===== config.mk =====
export PLATFORM = ihp-sg13g2
export DESIGN_NAME = hamming_secded_enc
export DESIGN_NICKNAME = d
export VERILOG_FILES = /design/src/rtl/hamming_pkg.sv /design/src/rtl/hamming_calc.sv /design/src/rtl/hamming_secded_enc.sv
export SDC_FILE = /design/constraint.sdc
export NUM_CORES = 1
export LEC_CHECK = 0
export BUFFER_PORTS_ARGS = -buffer_cell sg13g2_buf_2
export CAP_MARGIN = 20
export CORE_MARGIN = 25
export CORE_UTILIZATION = 50
export DETAILED_ROUTE_END_ITERATION = 10
export GPL_TIMING_DRIVEN = 0
export PLACE_DENSITY = 0.87
export SLEW_MARGIN = 30
export SYNTH_ARGS = -nofsm -noshare
export SYNTH_HDL_FRONTEND = slang
export SYNTH_SLANG_ARGS = --single-unit

===== constraint.sdc =====
create_clock -name clk -period 1.2 [get_ports clk]
set_clock_uncertainty 0.15 [all_clocks]
set_input_delay 0.06 -clock clk [delete_from_list [all_inputs] [get_ports clk]]
set_output_delay 0.06 -clock clk [all_outputs]
set_load 0.05 [all_outputs]

===== src/rtl/hamming_pkg.sv =====
// Shared Hamming helpers: parity-width sizing, data-bit placement and the
// output buffer state encoding used by the encoder (and later the decoder).
package hamming_pkg;

    typedef enum logic [1:0] {
        EMPTY = 2'd0,
        ONE   = 2'd1,
        FULL  = 2'd2
    } buf_state_e;

    // Smallest r with 2^r >= data_w + r + 1; scanned downwards so the last hit wins.
    function automatic int calc_par_w(input int data_w);
        int r;
        r = 32'sd7;
        for (int k = 32'sd7; k >= 32'sd1; k--) begin
            if ((32'sd1 << k) >= (data_w + k + 32'sd1)) begin
                r = k;
            end else begin
                r = r;
            end
        end
        return r;
    endfunction

    // Hamming position of data bit idx: the idx-th position that is not a power of two.
    function automatic int data_pos(input int idx);
        int cnt;
        int pos;
        cnt = 32'sd0;
        pos = 32'sd0;
        for (int p = 32'sd1; p < 32'sd128; p++) begin
            if ((p & (p - 32'sd1)) != 32'sd0) begin
                if (cnt == idx) begin
                    pos = p;
                end else begin
                    pos = pos;
                end
                cnt = cnt + 32'sd1;
            end else begin
                cnt = cnt;
            end
        end
        return pos;
    endfunction

endpackage


===== src/rtl/hamming_calc.sv =====
// Combinational Hamming codeword builder; shared with the decoder syndrome path.
// SECDED=1 puts position i on bit i with overall parity on bit 0, else position i on bit i-1.
module hamming_calc
    import hamming_pkg::*;
#(
    parameter  int DATA_W = 4,
    parameter  int SECDED = 1,
    localparam int PAR_W  = calc_par_w(DATA_W),
    localparam int N_POS  = DATA_W + PAR_W,
    localparam int CODE_W = N_POS + SECDED
) (
    input  logic [DATA_W-1:0] i_data,
    output logic [CODE_W-1:0] o_code
);

    logic [N_POS:1] w_pos;

    // Scatter data bits, then fold each covered data position into its parity bit.
    always_comb begin
        w_pos = '0;
        for (int d = 0; d < DATA_W; d++) begin
            w_pos[data_pos(d)] = i_data[d];
        end
        for (int k = 0; k < PAR_W; k++) begin
            for (int p = 1; p <= N_POS; p++) begin
                w_pos[32'sd1 << k] = w_pos[32'sd1 << k]
                    ^ (w_pos[p] & (((p >> k) & 32'sd1) == 32'sd1) & (p != (32'sd1 << k)));
            end
        end
    end

    generate
        if (SECDED != 0) begin : g_secded
            assign o_code = {w_pos, ^w_pos};
        end else begin : g_sec
            assign o_code = w_pos;
        end
    endgenerate

endmodule


===== src/rtl/hamming_secded_enc.sv =====
// Valid/ready Hamming (SEC or SECDED) encoder with a 2-entry elastic output
// buffer, single-bit error injection and a saturating emitted-codeword count.
module hamming_secded_enc
    import hamming_pkg::*;
#(
    parameter  int DATA_W = 4,
    parameter  int SECDED = 1,
    parameter  int CNT_W  = 16,
    localparam int PAR_W  = calc_par_w(DATA_W),
    localparam int CODE_W = DATA_W + PAR_W + SECDED,
    localparam int POS_W  = $clog2(CODE_W)
) (
    input  logic              clk,
    input  logic              rstn,
    input  logic              in_valid,
    output logic              in_ready,
    input  logic [DATA_W-1:0] data_in,
    input  logic              inj_en,
    input  logic [POS_W-1:0]  inj_pos,
    output logic              out_valid,
    input  logic              out_ready,
    output logic [CODE_W-1:0] data_out,
    output logic [CNT_W-1:0]  cw_count
);

    buf_state_e        r_state;
    buf_state_e        w_state_nxt;
    logic [CODE_W-1:0] r_main;
    logic [CODE_W-1:0] r_skid;
    logic [CODE_W-1:0] w_main_nxt;
    logic [CODE_W-1:0] w_skid_nxt;
    logic              r_in_ready;
    logic              r_out_valid;
    logic [CNT_W-1:0]  r_cnt;
    logic [CODE_W-1:0] w_code;
    logic [CODE_W-1:0] w_flip;
    logic [CODE_W-1:0] w_enc;
    logic              w_in_xfer;
    logic              w_out_xfer;

    hamming_calc #(
        .DATA_W (DATA_W),
        .SECDED (SECDED)
    ) u_calc (
        .i_data (data_in),
        .o_code (w_code)
    );

    // A shift past the top bit yields zero, so out-of-range positions flip nothing.
    assign w_flip     = {{(CODE_W-1){1'b0}}, inj_en} << inj_pos;
    assign w_enc      = w_code ^ w_flip;
    assign w_in_xfer  = in_valid && r_in_ready;
    assign w_out_xfer = r_out_valid && out_ready;

    // Buffer occupancy transitions and main/skid next contents.
    always_comb begin
        w_state_nxt = r_state;
        w_main_nxt  = r_main;
        w_skid_nxt  = r_skid;
        case (r_state)
            EMPTY: begin
                if (w_in_xfer) begin
                    w_state_nxt = ONE;
                    w_main_nxt  = w_enc;
                end else begin
                    w_state_nxt = EMPTY;
                end
            end
            ONE: begin
                if (w_in_xfer && w_out_xfer) begin
                    w_main_nxt = w_enc;
                end else if (w_in_xfer) begin
                    w_state_nxt = FULL;
                    w_skid_nxt  = w_enc;
                end else if (w_out_xfer) begin
                    w_state_nxt = EMPTY;
                end else begin
                    w_state_nxt = ONE;
                end
            end
            FULL: begin
                if (w_out_xfer) begin
                    w_state_nxt = ONE;
                    w_main_nxt  = r_skid;
                end else begin
                    w_state_nxt = FULL;
                end
            end
            default: begin
                w_state_nxt = EMPTY;
            end
        endcase
    end

    // State, buffer contents, registered handshakes and the saturating counter.
    always_ff @(posedge clk or negedge rstn) begin
        if (!rstn) begin
            r_state     <= EMPTY;
            r_main      <= '0;
            r_skid      <= '0;
            r_in_ready  <= 1'b1;
            r_out_valid <= 1'b0;
            r_cnt       <= '0;
        end else begin
            r_state     <= w_state_nxt;
            r_main      <= w_main_nxt;
            r_skid      <= w_skid_nxt;
            r_in_ready  <= (w_state_nxt != FULL);
            r_out_valid <= (w_state_nxt != EMPTY);
            if (w_out_xfer && (r_cnt != {CNT_W{1'b1}})) begin
                r_cnt <= r_cnt + CNT_W'(1);
            end else begin
                r_cnt <= r_cnt;
            end
        end
    end

    assign in_ready  = r_in_ready;
    assign out_valid = r_out_valid;
    assign data_out  = r_main;
    assign cw_count  = r_cnt;

endmodule


==> results.ini, run 1 <==
[final_layout]
syn2layout_area_growth_pct = 28.6
multiInputGateArea_um2 = 1460
n_fill_cell = 290
final_common_cell = buf_2
diodes = 0
nets = 286
regArea_um2 = 1790
most-common-layout-cells = buf_2 (39), buf_1 (34), nor2_1 (27)
layout-drive-gt1-share_pct = 28.4
fin_util_pct = 69.3

[placement]
dp_hpwl_mm = 4.54
gp_congestion = 0.515
port-buffer-count = 37

[global_routing]
overflow = 0
grt_usage_pct = 5.06
grt_max_degree = 9
antenna_found_initial = 0
grt_pass1_wl_mm = 9.74
grt_pass1_vias = 1507

[cts]
clk_pin_slew_worst_paths_ns = 0.04
cts_buffers = 9
tritoncts = built
clock_path_buffers = 2
cts-root-buf = buf_4
clock-sinks = 36
htreeDepth = 3
clk_latency_ns = 0.23

[routing]
final_antenna_net_count = 0
firstDrtPassIters = 4
detail_route.wl_per_cell_um = 23.2
vias = 1567
drt_iter0_markers = 128
vias_per_cell = 5.64
wl_mm = 6.46
drc = 0

[timing]
fin_crit_sh_pct = 108
fmax_mhz = 772
rsz0062_at_grt = true
setup_viol = 7
drv_fanout = 0
setup_slack_ns = -0.0953
tightest_slew_ns = 0.254
fin_setup_tns_ns = -0.453
min_period_ns = 1.30
drv_slew = 0
final_hold_viol_count = 0
hold_slack_ns = 0.0447
relSlewSlack_pct = 89.9

[floorplan]
die_w_um = 131
ioPinCount = 38
fp.coreArea_um2 = 6060
nWellTaps = 0
die_y_um = 131
start_util_pct = 53.8
num_rows = 20
die-area_um2 = 17100

[synth]
avgSynthCellArea_um2 = 17.3
synth.distinct_cells = 24
yosys.area.top_type_share_pct = 54.1
synth_cells = 189
seq_area_frac_synth_pct = 54.1
ys_warn_count = 1
synth_area_leaders = dfrbpq_1 (54%), nor2_1 (6.7%), xnor2_1 (6.2%), a21oi_1 (5.8%), mux2_1 (5.6%)
yosysTopAreaCell = dfrbpq_1
syn-num-nets = 201
synth_area_um2 = 3260
ys_ff_latch = 36

[pwr]
p_int_mw = 3.17
clkPwrFrac_pct = 12.8
total_power_mw = 4.57
comb_power_share_pct = 34.5
p_leak_nw = 142
cellPowerDensity_nw_per_um2 = 1090
peakVddDrop_uv = 12600
seqPwrFrac_pct = 52.7
switching_share_pct = 30.6
power_switching_mw = 1.40

[setup_path]
endpoint_kind = register
startpoint_type = register
cp_max_fo = 5
cp_data_required_time_ns = 1.16
critPathKind = register to register
cp.arrival_ns = 1.25

[outcome]
outcome = complete, but fails checks
violations = setup timing

[hold_path]
hold_path.class = input port to register

[job]
max-cap-violations = 0

## worst max-delay path: stages (launching register included)
cell and delay, ns:
dfrbpq_2 0.21, nand4_1 0.21, nor4_2 0.22, buf_2 0.14, nand3_1 0.11, mux2_1 0.15
## per-stage QoR
stage,std cells,setup slack (ns),area [um2]
after floorplan,189,-0.0471,3290
after global placement,226,-0.0360,3630
after detailed placement,233,-0.117,3680
after CTS,263,-0.00595,4040
after global routing,278,-0.148,4200
final,278,-0.0953,4200
## power by group through the flow
stage | Combinational [mW] | Clock, mW | Sequential [mW]
finish | 1.58 | 0.586 | 2.41
global route | 1.70 | 0.651 | 2.45
CTS | 1.49 | 0.601 | 2.41
detailed placement | 1.39 | 0 | 2.44
global placement | 1.34 | 0 | 2.43
floorplan | 0.586 | 0 | 2.82
## what timing repair did
item / 4_1_cts / 5_1_grt
pin swaps: 5 / 24
endpoints found under the hold margin: 7 / 0
setup endpoints to repair: 27 / 30
hold buffers: 6 / 0
gates resized for setup: 8 / 12
setup buffers: 10 / 17
## state kept, by name, indices dropped and copies added (netlist names)
name / flops
r_state: 2
in_ready: 1
out_valid: 1
data_out: 8
r_skid: 8
cw_count: 16
## cell type report
| type | instances | area share [%] |
|---|---|---|
| inverter | 6 | 0.778 |
| clock inverter | 4 | 0.519 |
| clock buffer | 11 | 3.46 |
| sequential | 36 | 42.7 |
| timing repair buffer | 75 | 16.2 |
| buffer | 5 | 1.47 |
| multi-input combinational | 141 | 34.8 |
## cell usage after synthesis
cell / count
and3_1: 1
nand4_1: 3
and4_1: 2
or2_1: 3
nor2_1: 30
nor4_2: 1
buf_1: 5
nor2b_2: 1
mux2_1: 10
nor3_1: 4
nand3_1: 11
nor2b_1: 1
buf_2: 1
nand2_1: 13
o21ai_1: 9
nand2_2: 1
inv_1: 6
a21oi_1: 21
xnor2_1: 14
xor2_1: 2
dfrbpq_1: 36
nand2b_1: 7
a21o_1: 1
and2_1: 6
## metal layers
| metal | wire length (um) | vias up | part of all wire, % | GRT usage, % |
|---|---|---|---|---|
| Metal1 | - | 844 | - | - |
| Metal2 | 3400 | 704 | 53 | 12.4 |
| Metal3 | 2960 | 19 | 46 | 8.28 |
| Metal4 | 94 | 0 | 1.5 | 0 |
| Metal5 | 0 | - | 0 | 0 |
## path summary, 6_finish.rpt
| check | start | end | slack, ns | depth (start not counted) |
|---|---|---|---|---|
| hold reg to reg | r_skid[6]$_DFFE_PN0P_ | r_skid[6]$_DFFE_PN0P_ | 0.14 | 2 |
| setup / recovery | cw_count[5]$_DFFE_PN0P_ | cw_count[12]$_DFFE_PN0P_ | -0.1 | 5 |
| setup reg to reg | cw_count[5]$_DFFE_PN0P_ | cw_count[12]$_DFFE_PN0P_ | -0.1 | 5 |
| hold / removal | inj_pos[0] | r_skid[5]$_DFFE_PN0P_ | 0.04 | 5 |
| min in group asynchronous | rstn | out_valid$_DFF_PN0_ | 0.24 | 2 |
| max in group asynchronous | rstn | cw_count[4]$_DFFE_PN0P_ | 0.12 | 4 |
## cell families after synthesis
kind of cell	synth area share, %
simple gates	22.1
flops	54.1
xor+xnor	7.12
mux	5.56
buf+inv	2.39
compound gates	8.73
No activity file was read; power rests on OpenSTA's default activity.
==> run 2: changes to the inputs <==
- CTS_CLUSTER_DIAMETER: not set -> 200
- PLACE_DENSITY: 0.87 -> 0.86
- SYNTH_HIERARCHICAL: not set -> 1
==> results.ini, run 2 <==
[outcome]
outcome = finished clean

[timing]
rsz0062_at_grt = true
drv_slew = 0  ; unchanged
setup_viol = 0  ; -7
relSlewSlack_pct = 90.4  ; +0.49 points
setup_slack_ns = 0.0268  ; +0.122 ns
final_hold_viol_count = 0  ; unchanged
fmax_mhz = 852  ; +10%
drv_fanout = 0  ; unchanged
tightest_slew_ns = 0.242  ; -0.0123 ns
min_period_ns = 1.17  ; -0.122 ns
hold_slack_ns = 0.00693  ; -0.0378 ns
fin_crit_sh_pct = 97.8  ; -10 points

[hold_path]
hold_path.class = input port to asynchronous set/reset pin

[final_layout]
fin_util_pct = 67.5  ; -1.8 points
layout-drive-gt1-share_pct = 27.7  ; -0.69 points
stdcell_area_um2 = 4500  ; +7.2%
final_common_cell = buf_2
syn2layout_area_growth_pct = 25.6
stdcell_count = 303  ; +9.0%
diodes = 0  ; unchanged
most-common-layout-cells = buf_2 (40), buf_1 (39), nand2_1 (30)
largest_register_ffs = 16  ; unchanged
nets = 310  ; +8.4%

[synth]
ys_ff_latch = 36  ; unchanged
avgSynthCellArea_um2 = 16.8  ; -2.6%
synthTopCellsByCount = dfrbpq_1 (36), nand2_1 (31), a21oi_1 (14)
synth_area_um2 = 3580  ; +9.7%
syn-num-nets = 225  ; +12%
yosysMostFrequentCell = dfrbpq_1
ys.flop_type = dfrbpq_1
synth_cells = 213  ; +13%
yosys.area.top_type_share_pct = 49.3  ; -4.8 points
synth.distinct_cells = 27  ; +13%
seq_area_frac_synth_pct = 49.3  ; -4.8 points
yosysTopAreaCell = dfrbpq_1
synth_area_leaders = dfrbpq_1 (49%), nand2_1 (6.3%), mux2_1 (5.6%), xnor2_1 (5.3%), nand4_1 (3.6%)
ys_warn_count = 4  ; +3

[floorplan]
die-area_um2 = 18100  ; +6.0%
die_y_um = 135  ; +2.9%
ioPinCount = 38  ; unchanged
start_util_pct = 53.7  ; -0.15 points
fp.coreArea_um2 = 6670  ; +10%
nWellTaps = 0  ; unchanged
num_rows = 21  ; +5.0%
die_w_um = 135  ; +2.9%

[routing]
vias_per_cell = 6.20  ; +10%
wl_mm = 7.64  ; +18%
drc = 0  ; unchanged
firstDrtPassIters = 4  ; unchanged
final_antenna_net_count = 0  ; unchanged
vias = 1878  ; +20%
detail_route.wl_per_cell_um = 25.2  ; +8.5%
drt_iter0_markers = 148  ; +16%

[placement]
port-buffer-count = 37  ; unchanged
gp_congestion = 0.512  ; -0.70%
dpl_cell_area_um2 = 4040  ; +9.7%
pre_cts_slack_ns = -0.304  ; -0.187 ns
dp_hpwl_mm = 5.36  ; +18%
place_inst = 263  ; +13%

[cts]
clk_latency_ns = 0.22  ; about the same
clk_pin_slew_worst_paths_ns = 0.04  ; about the same
ctsHoldBuffers = 0  ; -6
cts-root-buf = buf_4
clock_path_buffers = 2  ; unchanged
cts_buffers = 9  ; unchanged
clock-sinks = 36  ; unchanged
tritoncts = built
htreeDepth = 3  ; unchanged

[setup_path]
rr_worst_depth = 6  ; +1
r2r-end = cw_count[5]$_DFFE_PN0P_
endpoint_kind = register
cp_max_fo = 5  ; unchanged
startpoint_type = register
critPathKind = register to register
rrSetupSlack_ns = 0.03  ; +0.12 ns
r2r_start = cw_count[10]$_DFFE_PN0P_
crit_path_start = cw_count[10]$_DFFE_PN0P_
cp.arrival_ns = 1.12  ; -0.13 ns
cp_data_required_time_ns = 1.15  ; about the same

[global_routing]
antenna_found_initial = 0  ; unchanged
grt_usage_pct = 5.47  ; +0.40 points
overflow = 0  ; unchanged
grt_max_degree = 9  ; unchanged
grt_pass1_wl_mm = 11.0  ; +13%
grt_pass1_vias = 1751  ; +16%

[pwr]
p_leak_nw = 164  ; +15%
peakVddDrop_uv = 9570  ; -24%
cellPowerDensity_nw_per_um2 = 1030  ; -4.9%

[job]
max-cap-violations = 0  ; unchanged

[run 2: cell count changes after synthesis, moves of 3 or more]
cell and delta:
nor2_1 -19, nor3_1 -4, a21oi_1 -7, nand3b_1 +9
a221oi_1 +7, buf_1 +6, nand3_1 -5, inv_1 +3
nand2_1 +18, nand4_1 +9, nor2b_1 +4
[run 2: layer usage]
metal / global-route usage (%) / wire length [um]
Metal2: 13.9 / 4130
Metal3: 8.55 / 3260
Metal4: 0 / 256
Metal5: 0 / 0
[run 2: per-stage QoR]
stage	setup TNS (ns)	power (mW)
4_1_cts	0	4.57
3_5_place_dp	-3.48	3.91
5_1_grt	-0.301	4.88
6_report	0	4.65
2_1_floorplan	-0.249	3.45
3_3_place_gp	-1.02	3.84
[run 2: logic make-up after synthesis]
group / synth area share, %
AOI/OAI and AO/OA: 9.58
xor gates and xnor gates: 6.49
buffers and inverters: 3.85
DFF: 49.3
muxes: 5.58
and+or+nand+nor: 25.2
[run 2: cell type report]
class	instances	area (um2)
Fill cell	321	2170
Clock buffer	12	152
Timing Repair Buffer	76	695
Buffer	10	83.5
Multi-Input combinational cell	156	1710
Clock inverter	4	21.8
Sequential cell	36	1790
Inverter	9	50.8
[run 2: worst max path at each step]
| stage | to | slack, ns | depth (start not counted) |
|---|---|---|---|
| 6_report | cw_count[5]$_DFFE_PN0P_ | 0.03 | 6 |
| 5_1_grt | cw_count[5]$_DFFE_PN0P_ | -0.05 | 6 |
| 4_1_cts | cw_count[11]$_DFFE_PN0P_ | 0.0007 | 5 |
| 3_5_place_dp | r_skid[6]$_DFFE_PN0P_ | -0.30 | 8 |
| 3_3_place_gp | cw_count[9]$_DFFE_PN0P_ | -0.10 | 4 |
| 2_1_floorplan | cw_count[9]$_DFFE_PN0P_ | -0.09 | 4 |
[run 2: repair_timing]
item	4_1_cts	5_1_grt
resized for setup	9	15
endpoints found under the setup margin	34	27
pin swaps	3	12
endpoints found under the hold margin	0	0
setup buffers	3	23
[run 2: critical path, stage by stage, from the launching register on]
cell	delay, ns
dfrbpq_2	0.21
nand3_1	0.11
buf_4	0.11
nor4_2	0.21
nand2_2	0.08
buf_4	0.11
a21oi_1	0.07
[run 2: where the power goes]
| part | switching (mW) | total (mW) | internal (mW) |
|---|---|---|---|
| Sequential | 0.186 | 2.41 | 2.23 |
| Combinational | 0.983 | 1.63 | 0.648 |
| Clock | 0.296 | 0.609 | 0.313 |
